==> src/rtl/x1_serializer_if.sv <==
// x1_serializer_if: word handshake between an upstream producer and x1_serializer
//   in_valid  producer -> serializer  word available
//   in_ready  serializer -> producer  word accepted on this edge if valid
//   in_data   producer -> serializer  word, only bits [in_len-1:0] are used
//   in_len    producer -> serializer  number of bits to send (1..WIDTH legal)
interface x1_serializer_if #(
    parameter int WIDTH = 64,
    parameter int LEN_W = $clog2(WIDTH + 1)
);
    logic             in_valid;
    logic             in_ready;
    logic [WIDTH-1:0] in_data;
    logic [LEN_W-1:0] in_len;

    modport master (output in_valid, in_data, in_len, input in_ready);
    modport slave  (input in_valid, in_data, in_len, output in_ready);
endinterface

==> src/rtl/x1_serializer.sv <==
// x1_serializer: parallel-to-serial front end, MSB-first, one bit per enabled cycle
//   clk       rising-edge clock
//   reset     asynchronous active-high reset
//   bus       word handshake (in_valid/in_ready/in_data/in_len)
//   shift_en  advance enable; low holds the current bit
//   x1        registered serial bit
//   x1_valid  x1 carries a payload bit
//   done      one-cycle pulse after the last bit of a word retires
//   len_err   one-cycle pulse when a word with an illegal length is accepted
module x1_serializer #(
    parameter int WIDTH = 64,
    parameter int LEN_W = $clog2(WIDTH + 1)
) (
    input  logic                clk,
    input  logic                reset,
    x1_serializer_if.slave      bus,
    input  logic                shift_en,
    output logic                x1,
    output logic                x1_valid,
    output logic                done,
    output logic                len_err
);
    typedef enum logic {IDLE, SHIFT} state_t;

    state_t           state, state_n;
    logic [WIDTH-1:0] sreg, sreg_n, load_word;
    logic [LEN_W-1:0] cnt, cnt_n;
    logic             legal, xfer, advance, last, x1_n, x1_valid_n;

    assign legal     = bus.in_len != '0 && bus.in_len <= LEN_W'(WIDTH);
    // left-justify so the first bit to send sits in the MSB
    assign load_word = bus.in_data << (LEN_W'(WIDTH) - bus.in_len);
    assign advance   = state == SHIFT && shift_en;
    assign last      = advance && cnt == LEN_W'(1);
    // ready during the last bit lets the next word load with no gap cycle
    assign bus.in_ready = !reset && (state == IDLE || last);
    assign xfer      = bus.in_valid && bus.in_ready;

    always_ff @(posedge clk or posedge reset) begin
        if (reset) begin
            state    <= IDLE;
            sreg     <= '0;
            cnt      <= '0;
            x1       <= 1'b0;
            x1_valid <= 1'b0;
            done     <= 1'b0;
            len_err  <= 1'b0;
        end else begin
            state    <= state_n;
            sreg     <= sreg_n;
            cnt      <= cnt_n;
            x1       <= x1_n;
            x1_valid <= x1_valid_n;
            done     <= last;
            len_err  <= xfer && !legal;
        end
    end

    always_comb begin
        state_n = xfer ? (legal ? SHIFT : IDLE) : (last ? IDLE : state);
        sreg_n  = xfer ? (legal ? load_word : '0) : (advance ? sreg << 1 : sreg);
        cnt_n   = xfer ? (legal ? bus.in_len : '0) : (advance ? cnt - LEN_W'(1) : cnt);
    end

    // x1 mirrors sreg MSB, so the bit after a shift is the current sreg[WIDTH-2]
    always_comb begin
        x1_n       = xfer ? (legal && load_word[WIDTH-1]) : last ? 1'b0 : advance ? sreg[WIDTH-2] : x1;
        x1_valid_n = xfer ? legal : last ? 1'b0 : x1_valid;
    end
endmodule

==> src/flat_wrapper.sv <==
// flat-port wrapper written by rule: the top's interface ports become plain ports
module x1_serializer_flat 
#(
    parameter int WIDTH = 64,
    parameter int LEN_W = $clog2(WIDTH + 1)
)
  (clk, reset, shift_en, x1, x1_valid, done, len_err, bus_in_valid, bus_in_data, bus_in_len, bus_in_ready);
  x1_serializer_if #(.WIDTH(WIDTH), .LEN_W(LEN_W)) bus_i ();
  input  logic clk;
  input  logic reset;
  input  logic shift_en;
  output logic x1;
  output logic x1_valid;
  output logic done;
  output logic len_err;
  input wire logic [$bits(bus_i.in_valid)-1:0] bus_in_valid;
  input wire logic [$bits(bus_i.in_data)-1:0] bus_in_data;
  input wire logic [$bits(bus_i.in_len)-1:0] bus_in_len;
  output wire logic [$bits(bus_i.in_ready)-1:0] bus_in_ready;
  assign bus_i.in_valid = bus_in_valid;
  assign bus_i.in_data = bus_in_data;
  assign bus_i.in_len = bus_in_len;
  assign bus_in_ready = bus_i.in_ready;
  x1_serializer #(.WIDTH(WIDTH), .LEN_W(LEN_W)) u_core (.clk(clk), .reset(reset), .bus(bus_i), .shift_en(shift_en), .x1(x1), .x1_valid(x1_valid), .done(done), .len_err(len_err));
endmodule
==> config.mk <==
export PLATFORM = ihp-sg13g2
export DESIGN_NAME = x1_serializer_flat
export DESIGN_NICKNAME = d
export VERILOG_FILES = /design/src/rtl/x1_serializer_if.sv /design/src/rtl/x1_serializer.sv /design/src/flat_wrapper.sv
export SDC_FILE = /design/constraint.sdc
export NUM_CORES = 1
export LEC_CHECK = 0
export BUFFER_PORTS_ARGS = -buffer_cell sg13g2_buf_4
export CAP_MARGIN = 25
export CORE_ASPECT_RATIO = 1.2
export CORE_UTILIZATION = 60
export DETAILED_ROUTE_END_ITERATION = 16
export PLACE_DENSITY = 0.91
export SLEW_MARGIN = 10
export SYNTH_ARGS = -nofsm -noshare
export SYNTH_HDL_FRONTEND = slang
export SYNTH_SLANG_ARGS = --single-unit
==> constraint.sdc <==
create_clock -name clk -period 4.1 [get_ports clk]
set_clock_uncertainty 0.15 [all_clocks]
set_input_delay 0.615 -clock clk [delete_from_list [all_inputs] [get_ports clk]]
set_output_delay 0.615 -clock clk [all_outputs]
set_load 0.005 [all_outputs]
==> ihp-sg13g2_excerpts/config.mk <==
# From ihp-sg13g2/config.mk (excerpt)
# A value set with ?= is a default, which the design's own settings replace.
export DONT_USE_CELLS += \
sg13g2_lgcp_1 \
sg13g2_sighold \
sg13g2_slgcp_1 \
sg13g2_dfrbp_2
export MIN_ROUTING_LAYER    ?= Metal2
export MAX_ROUTING_LAYER    ?= Metal5
==> ihp-sg13g2_excerpts/tech.lef <==
# From ihp-sg13g2/lef/sg13g2_tech.lef (excerpt)
LAYER Metal1
  TYPE ROUTING ;
  DIRECTION HORIZONTAL ;
  PITCH 0.42 ;
  WIDTH 0.16 ;
END Metal1
LAYER Metal2
  TYPE ROUTING ;
  DIRECTION VERTICAL ;
  PITCH 0.48 ;
  WIDTH 0.20 ;
END Metal2
LAYER Metal3
  TYPE ROUTING ;
  DIRECTION HORIZONTAL ;
  PITCH 0.42 ;
  WIDTH 0.20 ;
END Metal3
LAYER Metal4
  TYPE ROUTING ;
  DIRECTION VERTICAL ;
  PITCH 0.48 ;
  WIDTH 0.20 ;
END Metal4
LAYER Metal5
  TYPE ROUTING ;
  DIRECTION HORIZONTAL ;
  PITCH 0.42 ;
  WIDTH 0.20 ;
END Metal5
# From ihp-sg13g2/lef/sg13g2_stdcell.lef (excerpt)
SITE CoreSite
  CLASS CORE ;
  SIZE 0.48 BY 3.78 ;
END CoreSite
==> ihp-sg13g2_excerpts/setRC.tcl <==
# From ihp-sg13g2/setRC.tcl (excerpt)
# kohm/um and pF/um, for estimates until the routed wires are extracted.
set_layer_rc -layer Metal2 -resistance 2.53519E-03 -capacitance 1.69121E-04
set_layer_rc -layer Metal3 -resistance 1.54329E-03 -capacitance 1.82832E-04
set_layer_rc -layer Metal4 -resistance 6.31424E-04 -capacitance 1.66454E-04
set_layer_rc -layer Metal5 -resistance 6.84051E-04 -capacitance 8.57431E-05
set_wire_rc -signal -resistance 2.07259E-03 -capacitance 1.73072E-04
set_wire_rc -clock -resistance 2.48603E-03 -capacitance 1.44812E-04
==> ihp-sg13g2_excerpts/cells.lib <==
/* Parts of the Liberty data used for synthesis and timing (excerpt, values as in the source).
   Cells: for some kinds of gate, the type with the most total area after synthesis of the first
   run. It also covers part of the worst setup path after synthesis of the first run. Some of that
   path's arcs have their delay table, in full. Where several tables fit an arc's edges, the slowest
   sets its delay; tables that set no delay on this path are left out. Everything else is left out.
   */
/* ihp-sg13g2/lib/sg13g2_stdcell_typ_1p20V_25C.lib */
library (sg13g2_stdcell_typ_1p20V_25C) {
  delay_model : table_lookup;
  capacitive_load_unit (1,pf);
  leakage_power_unit : "1pW";
  time_unit : "1ns";
  voltage_unit : "1V";
  input_threshold_pct_fall : 50;
  input_threshold_pct_rise : 50;
  nom_temperature : 25;
  nom_voltage : 1.2;
  output_threshold_pct_fall : 50;
  output_threshold_pct_rise : 50;
  slew_lower_threshold_pct_fall : 20;
  slew_lower_threshold_pct_rise : 20;
  slew_upper_threshold_pct_fall : 80;
  slew_upper_threshold_pct_rise : 80;
  operating_conditions (sg13g2_stdcell_typ_1p20V_25C) {
    process : 1;
    temperature : 25;
    voltage : 1.2;
  }
  lu_table_template (TIMING_DELAY_7x7ds1) {
    variable_1 : input_net_transition;
    variable_2 : total_output_net_capacitance;
  }
  cell (sg13g2_a22oi_1) {
    area : 10.8486;
    cell_leakage_power : 138.865;
    pin (Y) {
      direction : "output";
      function : "!((A1*A2)+(B1*B2))";
    }
    pin (A1) {
      direction : "input";
      capacitance : 0.00310361;
      rise_capacitance : 0.00308057;
      fall_capacitance : 0.00312665;
    }
    pin (A2) {
      direction : "input";
      capacitance : 0.00309569;
      rise_capacitance : 0.00314706;
      fall_capacitance : 0.00304433;
    }
    pin (B1) {
      direction : "input";
      capacitance : 0.00303787;
      rise_capacitance : 0.00317505;
      fall_capacitance : 0.0029007;
    }
    pin (B2) {
      direction : "input";
      capacitance : 0.00301539;
      rise_capacitance : 0.00307879;
      fall_capacitance : 0.002952;
    }
  }
  cell (sg13g2_buf_2) {
    area : 9.072;
    pin (X) {
      direction : "output";
      function : "A";
      timing () {
        related_pin : "A";
        timing_sense : positive_unate;
        timing_type : combinational;
        cell_fall (TIMING_DELAY_7x7ds1) {
          index_1 ("0.0186, 0.0966, 0.174, 0.3294, 0.6408, 1.263, 2.5074");
          index_2 ("0.001, 0.0468, 0.078, 0.1296, 0.216, 0.36, 0.6");
          values ( \
            "0.0610477, 0.122568, 0.157706, 0.215185, 0.311077, 0.470558, 0.736255", \
            "0.0973287, 0.160149, 0.195372, 0.252816, 0.348678, 0.508213, 0.773823", \
            "0.121182, 0.185907, 0.221283, 0.278717, 0.374545, 0.533945, 0.799671", \
            "0.154834, 0.224317, 0.259635, 0.317004, 0.4127, 0.572011, 0.837483", \
            "0.200369, 0.278554, 0.314848, 0.371552, 0.466412, 0.625818, 0.890958", \
            "0.25536, 0.348347, 0.386094, 0.442896, 0.537948, 0.696205, 0.961124", \
            "0.323575, 0.436744, 0.478766, 0.539276, 0.635419, 0.794093, 1.05872" \
          );
        }
      }
    }
    pin (A) {
      direction : "input";
      capacitance : 0.00261926;
      rise_capacitance : 0.002663;
      fall_capacitance : 0.00257552;
    }
  }
  cell (sg13g2_dfrbpq_1) {
    area : 48.9888;
    cell_leakage_power : 510.516;
    pin (Q) {
      direction : "output";
      function : "IQ";
    }
    pin (CLK) {
      direction : "input";
      capacitance : 0.00276968;
      rise_capacitance : 0.00296935;
      fall_capacitance : 0.00253673;
    }
    pin (D) {
      direction : "input";
      capacitance : 0.00141962;
      rise_capacitance : 0.00140953;
      fall_capacitance : 0.00142972;
    }
    pin (RESET_B) {
      direction : "input";
      capacitance : 0.00508666;
      rise_capacitance : 0.00509659;
      fall_capacitance : 0.00507838;
    }
    ff (IQ,IQN) {
      clear : "RESET_B'";
      clocked_on : "CLK";
      next_state : "D";
    }
  }
  cell (sg13g2_mux4_1) {
    area : 38.1024;
    cell_leakage_power : 464.975;
    pin (X) {
      direction : "output";
      function : "(A0*(!S0*!S1))+(A1*(S0*!S1))+(A2*(!S0*S1))+(A3*(S0*S1))";
    }
    pin (A0) {
      direction : "input";
      capacitance : 0.0027824;
      rise_capacitance : 0.00282588;
      fall_capacitance : 0.00273892;
    }
    pin (A1) {
      direction : "input";
      capacitance : 0.00275974;
      rise_capacitance : 0.00280055;
      fall_capacitance : 0.00271894;
    }
    pin (A2) {
      direction : "input";
      capacitance : 0.00278105;
      rise_capacitance : 0.0028228;
      fall_capacitance : 0.0027393;
    }
    pin (A3) {
      direction : "input";
      capacitance : 0.00284281;
      rise_capacitance : 0.00288339;
      fall_capacitance : 0.00280222;
    }
    pin (S0) {
      direction : "input";
      capacitance : 0.00824878;
      rise_capacitance : 0.00983066;
      fall_capacitance : 0.0066669;
    }
    pin (S1) {
      direction : "input";
      capacitance : 0.00501805;
      rise_capacitance : 0.0050733;
      fall_capacitance : 0.0049628;
    }
  }
  cell (sg13g2_nand2_1) {
    area : 7.2576;
    cell_leakage_power : 81.2456;
    pin (Y) {
      direction : "output";
      function : "!(A*B)";
      timing () {
        related_pin : "A";
        timing_sense : negative_unate;
        timing_type : combinational;
        cell_rise (TIMING_DELAY_7x7ds1) {
          index_1 ("0.0186, 0.0966, 0.174, 0.3294, 0.6408, 1.263, 2.5074");
          index_2 ("0.001, 0.0234, 0.039, 0.0648, 0.108, 0.18, 0.3");
          values ( \
            "0.022718, 0.0868603, 0.130096, 0.20142, 0.320847, 0.520133, 0.85146", \
            "0.0437056, 0.129513, 0.174291, 0.246105, 0.365471, 0.565524, 0.89649", \
            "0.0541793, 0.163308, 0.213434, 0.287968, 0.407899, 0.606988, 0.938816", \
            "0.0673349, 0.215685, 0.278617, 0.36541, 0.493274, 0.695091, 1.0268", \
            "0.0822709, 0.29173, 0.37664, 0.49014, 0.644312, 0.865312, 1.20561", \
            "0.0964593, 0.388683, 0.511224, 0.665425, 0.871485, 1.1448, 1.53076", \
            "0.10454, 0.507495, 0.681373, 0.905076, 1.19194, 1.56387, 2.05647" \
          );
        }
      }
    }
    pin (A) {
      direction : "input";
      capacitance : 0.00288593;
      rise_capacitance : 0.00292764;
      fall_capacitance : 0.00284422;
    }
    pin (B) {
      direction : "input";
      capacitance : 0.00297812;
      rise_capacitance : 0.00309603;
      fall_capacitance : 0.0028602;
    }
  }
  cell (sg13g2_o21ai_1) {
    area : 9.072;
    cell_leakage_power : 126.64;
    pin (Y) {
      direction : "output";
      function : "!((A1+A2)*B1)";
      timing () {
        related_pin : "B1";
        timing_sense : negative_unate;
        timing_type : combinational;
        when : "(!A1 * A2)";
        cell_fall (TIMING_DELAY_7x7ds1) {
          index_1 ("0.0186, 0.0966, 0.174, 0.3294, 0.6408, 1.263, 2.5074");
          index_2 ("0.001, 0.0234, 0.039, 0.0648, 0.108, 0.18, 0.3");
          values ( \
            "0.0305325, 0.125421, 0.189685, 0.295857, 0.473533, 0.769475, 1.2627", \
            "0.0513187, 0.164905, 0.230136, 0.336448, 0.514298, 0.81075, 1.30396", \
            "0.0623565, 0.198658, 0.268314, 0.376429, 0.554242, 0.850408, 1.34397", \
            "0.0764785, 0.250706, 0.332275, 0.450627, 0.633447, 0.929889, 1.42266", \
            "0.0946925, 0.325776, 0.429484, 0.57201, 0.778373, 1.08925, 1.58432", \
            "0.116567, 0.429012, 0.565673, 0.750947, 1.00547, 1.36629, 1.89842", \
            "0.139551, 0.558188, 0.747135, 0.995308, 1.33004, 1.78661, 2.42144" \
          );
        }
      }
    }
    pin (A1) {
      direction : "input";
      capacitance : 0.00337155;
      rise_capacitance : 0.00346418;
      fall_capacitance : 0.00327892;
    }
    pin (A2) {
      direction : "input";
      capacitance : 0.0033406;
      rise_capacitance : 0.00352754;
      fall_capacitance : 0.00315366;
    }
    pin (B1) {
      direction : "input";
      capacitance : 0.00320963;
      rise_capacitance : 0.00329962;
      fall_capacitance : 0.00311964;
    }
  }
}
# == Use of the excerpt's cells after synthesis of the first run ==
# synth_cell_usage
cell,count,area_um2
mux4_1,110,4191.3
dfrbpq_1,74,3625.2
a22oi_1,70,759.4
o21ai_1,83,753.0
nand2_1,61,442.7
buf_2,30,272.2
other types (26),411,4414.4
total,839,14458.1

# == Slew, load and delay along the worst setup path after synthesis of the first run ==
# No wires, ideal clock.
# synth_launch
kind,input port to flip-flop
port_arrival_ns,0.6150
# synth_arcs
cell,arc,edge_in_out,in_slew_ns,fanout,output_load_pF,cell_delay_ns
buf_8,A->X,fall->fall,0.0000,8,0.0240,0.0623
or3_1,B->X,fall->fall,0.0240,1,0.0026,0.1353
buf_2,A->X,fall->fall,0.0331,4,0.0156,0.0874
nand2_1,A->Y,fall->rise,0.0372,1,0.0039,0.0366
buf_4,A->X,rise->rise,0.0319,6,0.0458,0.1147
buf_2,A->X,rise->rise,0.0620,10,0.0936,0.2131
mux4_1,S0->X,rise->fall,0.1986,1,0.0028,0.2722
mux2_1,A1->X,fall->fall,0.0405,1,0.0030,0.1124
a221oi_1,B2->Y,fall->rise,0.0356,1,0.0033,0.1342
o21ai_1,B1->Y,rise->fall,0.1123,1,0.0014,0.0558
# synth_capture
arrival_ns,1.8390
t_required_ns,3.8254
path_slack_ns,1.9865

==> results of run 1 <==
stage by stage:
| step | util (%) | instance area, sq um | hold WS (ns) | std cells |
|---|---|---|---|---|
| finish | 69.7 | 16400 | 0.146 | 968 |
| global route | 69.7 | 16400 | 0.163 | 968 |
| CTS | 69.7 | 16400 | 0.141 | 968 |
| detailed placement | 66.4 | 15600 | 0.132 | 945 |
| global placement | 66.4 | 15600 | 0.127 | 945 |
| floorplan | - | 14500 | 0.114 | 839 |
cell usage after synthesis:
library cell / count / area (sq um)
xor2_1: 1 / 14.5
or3_1: 3 / 38.1
a21oi_1: 20 / 181
o21ai_1: 83 / 753
nor3_2: 4 / 65.3
mux4_1: 110 / 4190
nand2_1: 61 / 443
and2_1: 14 / 127
nor4_1: 5 / 54.4
buf_4: 16 / 232
a221oi_1: 12 / 174
or2_1: 14 / 127
or4_1: 3 / 43.5
nand2b_1: 11 / 99.8
inv_1: 58 / 316
mux2_1: 71 / 1290
buf_1: 44 / 319
buf_8: 3 / 70.8
nand3b_1: 6 / 76.2
xnor2_1: 10 / 145
dfrbpq_1: 74 / 3630
nor3_1: 13 / 118
nand4_1: 11 / 120
and3_1: 2 / 25.4
a22oi_1: 70 / 759
and4_1: 1 / 14.5
nor2b_1: 8 / 72.6
buf_2: 30 / 272
nor2_2: 1 / 10.9
nand3_1: 31 / 281
a21o_1: 8 / 102
nor2_1: 41 / 298
per-layer routing:
layer	track usage [%]	part of all wire, %
Metal5	0	0.14
Metal4	4.59	19
Metal3	17.3	37
Metal2	35.6	44
power by group through the flow:
stage / sequential [mW] / combinational [mW] / clock, mW
final: 1.57 / 1.20 / 0.826
after global routing: 1.59 / 1.28 / 0.858
after CTS: 1.57 / 1.17 / 0.832
after detailed placement: 1.58 / 1.15 / 0
after global placement: 1.57 / 1.10 / 0
after floorplan: 1.54 / 0.851 / 0
how the worst max path moves through the flow:
stage	end	slack [ns]
2_1_floorplan	u_core.cnt[0]	1.84
3_3_place_gp	u_core.sreg[59]	0.86
3_5_place_dp	u_core.sreg[59]	0.70
4_1_cts	u_core.sreg[59]	1.02
5_1_grt	u_core.sreg[62]	0.86
6_report	u_core.sreg[62]	0.96
layout make-up:
class                      instances  share of cell area [%]
multi-input combinational        614                    58.8
sequential                        74                    22.2
timing repair buffer             199                    12.3
clock buffer                      17                    4.58
inverter                          58                    1.93
clock inverter                     6                   0.200
state kept, by name, summed over array words and instances (netlist names):
register and count:
u_core.done 1, u_core.cnt 7, u_core.x1 1, u_core.sreg 63, u_core.len_err 1, u_core.state 1
cells in the final DEF (no fill, tap or decap):
cell type / instances
or4_1: 3
nand2_1: 61
and2_1: 14
a21oi_1: 20
a22oi_1: 70
xor2_1: 1
inv_1: 64
a21o_1: 8
xnor2_1: 10
nor4_1: 5
nand3b_1: 6
nor2_2: 1
nor2b_1: 8
nand3_1: 31
o21ai_1: 83
mux4_1: 110
mux2_1: 71
and3_1: 2
buf_8: 1
nand4_1: 11
or2_1: 14
dfrbpq_1: 74
and4_1: 1
or3_1: 3
nor3_2: 4
nand2b_1: 11
buf_1: 120
a221oi_1: 12
buf_4: 79
nor3_1: 13
buf_16: 16
nor2_1: 41
worst min-delay path, stage by stage, from the launching register on:
cell,delay (ns)
dfrbpq_1,0.18
inv_1,0.03
a21oi_1,0.05
logic make-up after synthesis:
group           Yosys count  synth area share, %
compound gates          193                 13.6
mux                     181                 37.9
simple gates            229                 13.9
buf+inv                 151                 8.37
flops                    74                 25.1
xor+xnor                 11                 1.10
==> reports/results.txt, run 1 <==
Run status - finished with violations
Failing checks - fanout limit
Setup Viol. Count Final - 0
Worst Path Required - 4.13 ns
Worst relative slew slack - 78.8%
Drt total wl - 37.2 mm
Total Routing Usage GR - 13.7%
Max Cap Viol - 0
Post-DR vias/cell - 8.62
Vias in the first global route - 7796
Crit path largest cell delay - 0.29 ns
Die width - 177 microns
Average routed wire per standard cell - 38.5 microns
RSZ-0062 raised after global routing - false
Worst hold path type - register to register
Ports - 80
Crit path launch - bus_in_len[1]
Starting density of the core - 61.6%
Worst skew pair latency - 0.29 ns
Gr ovfl total - 0
Most frequent CP cell - buf_1
First-pass GRT wire length - 55.9 mm
Final worst-path setup slack - 0.961 ns
Internal Power - 2.59 mW
Register-to-Register Path Depth - 9
Antenna viol nets, final - 0
DR iter-0 viols - 875
Metal3 Wirelength - 13.8 mm
Combinational fraction of design power - 33.4%
Unique masters post-synth - 32
Num CTS Buffers - 17
Clk network pwr share - 23.0%
Die Height - 205 microns
Max Slew Vio Count - 0
Period utilization - 76.6%
Multi-input gate area - 9630 sq um
Syn. warnings - 1
Fmax - 0.319 GHz
Worst R2R Start - u_core.cnt[0]
Worst-path cell chain - buf_4 -> buf_1 -> buf_1 -> buf_1 -> buf_1 -> buf_1 -> buf_1 -> buf_1 -> mux4_1 -> nand3_1 -> a21oi_1 -> a221oi_1 -> nor3_1 -> or4_1
Switching Share - 28.0%
Core Area - 23500 sq um
Syn Nets - 914
Post-synthesis register bit count - 74
P_leak - 588 nW
Area grow syn2layout - 13.2%
Critical Path AT - 3.16 ns
FF-to-FF End - u_core.sreg[57]
FP Rows - 44
CP max stage cell - buf_1
Worst path depth - 14
Drt drc - 0
Layout cell share with drive strength beyond 1 - 10.4%
Setup tns final - 0 ns
TritonRoute pass-1 iters - 5
Post-CTS setup buffers - 0
Worst Setup Start Kind - primary input
Hold Crit Endpoint - u_core.sreg[35]
Avg Cell Area, Syn - 17.2 sq um
Largest net degree at the start of global routing - 17
Worst VDD drop - 4400 uV
Fin crit period - 3.14 ns
DIE AREA - 36200 sq um
Hold-critical path depth - 2
Ant diodes - 0
CTS resizes - 0
Cts hold-fix bufs - 0
Worst slew pin tran - 0.533 ns
Sink Count - 74
Mapped Area - 14500 sq um
H-tree levels - 4
Critical path type - primary input to register
Final nets - 1039
Initial antenna violation count - 0
Clock Path Buffers - 2
Crit end category - register
HPWL Detailed - 30.7 mm
Place WS - 0.703 ns
Pwr/cell area - 220 nW/um^2
CP max FO - 8
Endpoints failing hold - 0
Sequential share of power - 43.7%
NetSw - 1.01 mW
Total design power - 3.60 mW
Metal4 Wirelength - 6.90 mm
Family with the most delay on the worst path - buffers and inverters
Clock slew at reported path FFs - 0.03 ns
Taps Inserted - 0
Hold path start - u_core.sreg[35]
Reg2reg setup slack - 1.83 ns
GPL Wtd Cong - 0.579
Vias - 8343
Max-fanout violation count - 1
CTS tree - built
Worst path buffer plus inverter count - 8
Clock root cell - buf_8
Synthesized instance count - 839
FF/Latch Area - 3630 sq um
PortBufs - 79
Post-synthesis sequential area ratio - 25.1%
Fill cell count - 962
Metal2 wire length - 16.5 mm
No activity file was read; power rests on OpenSTA's default activity.
==> inputs of run 2 (changes only) <==
Settings changed: ABC_AREA set to 1.
Clock period 4.1 ns to 3.25 ns, I/O delays scaled along.
==> run 2 against run 1 <==
Net effect: the run still ends with fanout limit unresolved; sequential share of layout area up 0.77 points; power up 20%; area after synthesis down 3.2%; count of clock-buffer cells in the layout unchanged; global-route usage down 0.39 points; clock power up 26%; sequential power increased by 24%; first-iteration DRC count up 23%; critical path type unchanged; critical endpoint is now u_core.sreg[31]; largest power group unchanged.
==> reports/results.txt, run 2 <==
Worst skew pair latency - 0.30 ns (about the same)
Critical path type - primary input to register
Post-DR vias/cell - 6.75 (-22%)
PortBufs - 79 (unchanged)
Reg2reg setup slack - 0.85 ns (-0.98 ns)
Gr ovfl total - 0 (unchanged)
Starting density of the core - 62.1% (+0.44 points)
Worst slew pin tran - 0.413 ns (-0.119 ns)
Most common cell after layout, fill and taps aside - nand3_1
DIE AREA - 35300 sq um (-2.7%)
Final core occ - 70.2% (+0.43 points)
Critical Path AT - 2.52 ns (-0.64 ns)
Non-Filler Cell Area, Final - 15800 sq um (-3.3%)
Unique masters post-synth - 29 (-9.4%)
Average routed wire per standard cell - 24.6 microns (-36%)
Clk network pwr share - 24.2% (+1.2 points)
Synthesized instance count - 1277 (+52%)
Total design power - 4.32 mW (+20%)
Worst hold path type - register to register
Yosys top cell by area - dfrbpq_1
Combinational fraction of design power - 30.7% (-2.7 points)
TritonRoute pass-1 iters - 6 (+1)
Core Area - 22500 sq um (-3.9%)
Post-CTS setup buffers - 0 (unchanged)
Synth top area share - 25.9% (-3.1 points)
Cells after DPL - 1407 (+49%)
GR Layer Usage Metal2 - 33.0% (-2.7 points)
Crit end category - register
GPL Wtd Cong - 0.593 (+2.5%)
Most common cell in the netlist - nand3_1
Main synth FF type - dfrbpq_1
Commonest cells in the netlist - 331 x nand3_1, 319 x nand2_1, 107 x o21ai_1, 93 x inv_1, 74 x dfrbpq_1
CTS resizes - 0 (unchanged)
Initial antenna violation count - 0 (unchanged)
H-tree levels - 4 (unchanged)
Setup Viol. Count Final - 0 (unchanged)
Syn Nets - 1352 (+48%)
GRT busiest layer - Metal2
CP max FO - 8 (unchanged)
Fmax - 0.398 GHz
Worst R2R Start - u_core.state
Crit path launch - bus_in_len[0]
Run status - finished with violations
Sequential share of power - 45.2% (+1.5 points)
Metal4 usage - 1.24% (-3.3 points)
Post-synthesis sequential area ratio - 25.9% (+0.84 points)
Syn. warnings - 1 (unchanged)
Max reg flops - 63 (unchanged)
Pwr/cell area - 273 nW/um^2 (+24%)
Worst Setup Start Kind - primary input
Num CTS Buffers - 17 (unchanged)
DR iter-0 viols - 1073 (+23%)
Internal Power - 3.04 mW (+17%)
Die Height - 202 microns (-1.4%)
Metal3 Track Usage GR - 20.6% (+3.3 points)
Post-synthesis register bit count - 74 (unchanged)
Most frequent cells in the layout - 331 x nand3_1, 319 x nand2_1, 150 x buf_1, 107 x o21ai_1, 99 x inv_1
Max-fanout violation count - 1 (unchanged)
Worst relative slew slack - 83.5% (+4.8 points)
Ports - 80 (unchanged)
Ant diodes - 0 (unchanged)
Biggest regs - u_core.sreg (63), u_core.cnt (7)
FF-to-FF End - u_core.sreg[31]
Taps Inserted - 0 (unchanged)
Largest reg by FF count - u_core.sreg
Clock slew at reported path FFs - 0.03 ns (about the same)
Post-DP Area - 15000 sq um (-3.5%)
Endpoints failing hold - 0 (unchanged)
Hold path start - u_core.sreg[12]
Fin cells - 1430 (+48%)
Failing checks - fanout limit
Max Slew Vio Count - 0 (unchanged)
Layout cell share with drive strength beyond 1 - 8.74% (-1.7 points)
Place WS - 0.504 ns (-0.198 ns)
Area contributors post-synth - dfrbpq_1 26%, nand3_1 21%, nand2_1 17%, o21ai_1 6.9%, nor2_1 3.8%
Die width - 174 microns (-1.3%)
Antenna viol nets, final - 0 (unchanged)
Mapped Area - 14000 sq um (-3.2%)
Hold_ws - 0.144 ns (-0.00199 ns)
Cts hold-fix bufs - 0 (unchanged)
Vias - 9656 (+16%)
Clock root cell - buf_8
Setup tns final - 0 ns (unchanged)
Drt drc - 0 (unchanged)
Final worst-path setup slack - 0.736 ns (-0.225 ns)
Vias in the first global route - 9211 (+18%)
Final nets - 1501 (+44%)
Period utilization - 77.4%
Largest net degree at the start of global routing - 17 (unchanged)
Max Cap Viol - 0 (unchanged)
First-pass GRT wire length - 55.7 mm (-0.26%)
FP Rows - 43 (-2.3%)
Area grow syn2layout - 13.1%
CP endpoint - u_core.sreg[31]
Fin crit period - 2.51 ns
Clock Path Buffers - 2 (unchanged)
Worst Path Required - 3.26 ns (-0.87 ns)
Register-to-Register Path Depth - 11 (+2)
Switching Share - 29.5% (+1.5 points)
Total Routing Usage GR - 13.3% (-0.39 points)
Avg Cell Area, Syn - 11.0 sq um (-36%)
CTS tree - built
RSZ-0062 raised after global routing - false
Worst VDD drop - 13500 uV (+210%)
Sink Count - 74 (unchanged)
NetSw - 1.27 mW (+26%)
HPWL Detailed - 28.7 mm (-6.3%)
P_leak - 511 nW (-13%)
Drt total wl - 35.2 mm (-5.4%)
-- run 2: logic make-up after synthesis --
group / after synthesis / synth area share [%]
XOR/XNOR: 5 / 0.519
flip-flops: 74 / 25.9
AND/OR/NAND/NOR: 796 / 47.0
AO/OA/AOI/OAI: 203 / 14.0
buffers and inverters: 199 / 12.5
-- run 2: worst min-delay path by stage --
| stage | end | slack, ns | cells after the start |
|---|---|---|---|
| after floorplan | u_core.cnt[5] | 0.12 | 2 |
| after global placement | u_core.cnt[5] | 0.13 | 2 |
| after detailed placement | u_core.cnt[5] | 0.13 | 2 |
| after CTS | u_core.sreg[10] | 0.14 | 2 |
| after global routing | u_core.sreg[0] | 0.16 | 2 |
| final | u_core.sreg[12] | 0.14 | 2 |
-- run 2: critical path, cell delays in order --
cell and delay, ns:
buf_4 0.08, nor2_2 0.13, nand4_1 0.38, nor3_2 0.20, nor2_2 0.15, nor3_1 0.26, buf_2 0.20, buf_1 0.15
buf_1 0.21, nand3_1 0.17, a22oi_1 0.10
-- run 2: layer usage --
| metal | up-vias | routed length, microns | share of wire (%) |
|---|---|---|---|
| Metal1 | 4624 | - | - |
| Metal2 | 4394 | 15800 | 45 |
| Metal3 | 611 | 15400 | 44 |
| Metal4 | 27 | 3860 | 11 |
| Metal5 | - | 156 | 0.44 |
-- run 2: area by class of cell --
cell class / count / area (sq um)
flip-flops and latches: 74 / 3630
multi-input cells: 1004 / 8610
repair buffers: 231 / 2250
fillers: 1167 / 6730
clock inverters: 6 / 32.7
inverters: 98 / 546
clock buffers: 17 / 749
-- run 2: power by group through the flow --
| stage | clock (mW) | combinational [mW] | sequential (mW) |
|---|---|---|---|
| after CTS | 1.05 | 1.28 | 1.95 |
| after global routing | 1.09 | 1.46 | 1.97 |
| after floorplan | 0 | 0.960 | 1.90 |
| final | 1.04 | 1.32 | 1.95 |
| after global placement | 0 | 1.22 | 1.94 |
| after detailed placement | 0 | 1.26 | 1.95 |
==> inputs of run 3 (changes only) <==
Clock period 3.25 ns to 2.5 ns, I/O delays scaled along.
==> run 3 against run 2 <==
Net effect: the flow still finishes with violations (fanout limit); non-clock buffer count is 18 higher; die area is the same; utilization rose by 1.3 points; flip-flop and latch count stayed put; largest power group unchanged; setup slack worse by 0.29 ns; register-to-register slack lost 0.34 ns; clock power rose by 31%; combinational power is 32% higher; highest routed layer unchanged; count of clock-buffer cells in the layout is the same; routed wire length grew 0.79%; critical endpoint is now u_core.x1.
==> reports/results.txt, run 3 (synthesized netlist as in run 2, its figures left out) <==
Run status - finished with violations
Failing checks - fanout limit
Gr ovfl total - 0 (unchanged)
PortBufs - 79 (unchanged)
Initial antenna violation count - 0 (unchanged)
Clock root cell - buf_8
FF/Latch Area - 3630 sq um (unchanged)
Place WS - 0.166 ns (-0.338 ns)
Drt drc - 0 (unchanged)
Fmax - 0.487 GHz
Sink Count - 74 (unchanged)
H-tree levels - 4 (unchanged)
Area grow syn2layout - 15.1%
Worst relative slew slack - 85.7% (+2.1 points)
Max Slew Vio Count - 0 (unchanged)
Max reg flops - 63 (unchanged)
CP endpoint - u_core.x1
Fin crit period - 2.05 ns
Cts hold-fix bufs - 0 (unchanged)
Worst Path Required - 2.52 ns (-0.74 ns)
Worst slew pin tran - 0.359 ns (-0.0537 ns)
Endpoints failing hold - 0 (unchanged)
Worst VDD drop - 8050 uV (-40%)
Drt total wl - 35.5 mm (+0.79%)
FP Rows - 43 (unchanged)
Critical path type - primary input to register
HPWL Detailed - 29.4 mm (+2.2%)
CTS tree - built
P_leak - 499 nW (-2.3%)
Post-DR vias/cell - 6.67 (-1.2%)
Largest net degree at the start of global routing - 17 (unchanged)
Critical Path AT - 2.07 ns (-0.45 ns)
Clock Path Buffers - 2 (unchanged)
Max-fanout violation count - 1 (unchanged)
Metal2 wire length - 15.6 mm (-1.1%)
DIE AREA - 35300 sq um (unchanged)
Most frequent cells in the layout - 331 x nand3_1, 319 x nand2_1, 144 x buf_1, 107 x o21ai_1, 98 x inv_1
Ports - 80 (unchanged)
Reg2reg setup slack - 0.51 ns (-0.34 ns)
Setup Viol. Count Final - 0 (unchanged)
Worst Setup Start Kind - primary input
Metal3 Wirelength - 15.5 mm (+0.80%)
Fill cell count - 1147 (-1.7%)
Most common cell after layout, fill and taps aside - nand3_1
Core Area - 22500 sq um (unchanged)
DR iter-0 viols - 849 (-21%)
Ant diodes - 0 (unchanged)
RSZ-0062 raised after global routing - false
FF-to-FF End - u_core.sreg[59]
Die width - 174 microns (unchanged)
CTS resizes - 0 (unchanged)
Largest reg by FF count - u_core.sreg
Total Routing Usage GR - 13.4% (+0.10 points)
Vias in the first global route - 9180 (-0.34%)
Metal4 Wirelength - 4.29 mm (+11%)
Layout cell share with drive strength beyond 1 - 10.4% (+1.6 points)
Crit path launch - bus_in_len[1]
Crit end category - register
Multi-input gate area - 8610 sq um (unchanged)
CP max FO - 8 (unchanged)
Final nets - 1519 (+1.2%)
GPL Wtd Cong - 0.581 (-2.0%)
Pwr/cell area - 350 nW/um^2 (+28%)
Worst skew pair latency - 0.30 ns (about the same)
TritonRoute pass-1 iters - 5 (-1)
Setup tns final - 0 ns (unchanged)
Worst R2R Start - u_core.cnt[0]
Biggest regs - u_core.sreg (63), u_core.cnt (7)
Antenna viol nets, final - 0 (unchanged)
Taps Inserted - 0 (unchanged)
Average routed wire per standard cell - 24.5 microns (-0.47%)
Max Cap Viol - 0 (unchanged)
First-pass GRT wire length - 56.0 mm (+0.47%)
Starting density of the core - 62.1% (unchanged)
Worst hold path type - primary input to register
Vias - 9658 (+0.021%)
Clock slew at reported path FFs - 0.03 ns (about the same)
Register-to-Register Path Depth - 11 (unchanged)
Period utilization - 82.2%
Die Height - 202 microns (unchanged)
Post-CTS setup buffers - 0 (unchanged)
Final worst-path setup slack - 0.446 ns (-0.290 ns)
Num CTS Buffers - 17 (unchanged)
## run 3: layout make-up
class	instances	share of cell area, %
Clock buffer	17	4.65
Inverter	98	3.40
Timing Repair Buffer	249	15.8
Multi-Input combinational cell	1004	53.5
Sequential cell	74	22.5
Clock inverter	6	0.203
## run 3: per-stage QoR
stage | area (sq um) | hold slack, ns | power (mW) | utilization, % | instances
2_1_floorplan | 14000 | 0.117 | 3.71 | - | 1277
3_3_place_gp | 15300 | 0.132 | 4.13 | 68.0 | 1425
3_5_place_dp | 15300 | 0.135 | 4.20 | 68.0 | 1425
4_1_cts | 16100 | 0.112 | 5.60 | 71.4 | 1448
5_1_grt | 16100 | 0.107 | 5.90 | 71.4 | 1448
6_report | 16100 | 0.126 | 5.63 | 71.4 | 1448
## run 3: report_power, final
part,total (mW),internal [mW],switching [mW]
registers,2.53,2.33,0.201
clock network,1.36,0.963,0.397
logic,1.74,0.688,1.05
total,5.63,3.98,1.65
## run 3: layer usage
layer	track usage, %	vias to the layer above	share of wire [%]
Metal1	-	4663	-
Metal2	33.0	4336	44
Metal3	20.3	653	44
Metal4	2.04	6	12
Metal5	0	-	0.16
## run 3: worst min path at each step
stage                     slack, ns             end      startpoint  depth (start not counted)
after CTS                      0.11   u_core.cnt[2]   bus_in_len[2]                          3
after global placement         0.13  u_core.sreg[6]  u_core.sreg[6]                          2
after detailed placement       0.13  u_core.sreg[0]  u_core.sreg[0]                          2
after floorplan                0.12   u_core.cnt[5]   u_core.cnt[5]                          2
after global routing           0.11   u_core.cnt[2]   bus_in_len[2]                          3
final                          0.13   u_core.cnt[2]   bus_in_len[2]                          3
## run 3: worst max-delay path, stage by stage
cell and delay, ns:
buf_4 0.07, nor2_2 0.11, nand2_2 0.16, inv_1 0.09, nand2_1 0.11, nand2_1 0.13, buf_1 0.19, buf_1 0.18
buf_1 0.19, nand3_1 0.13, nand3_1 0.06, nand3_1 0.10, nor2b_1 0.10, nor2_1 0.06
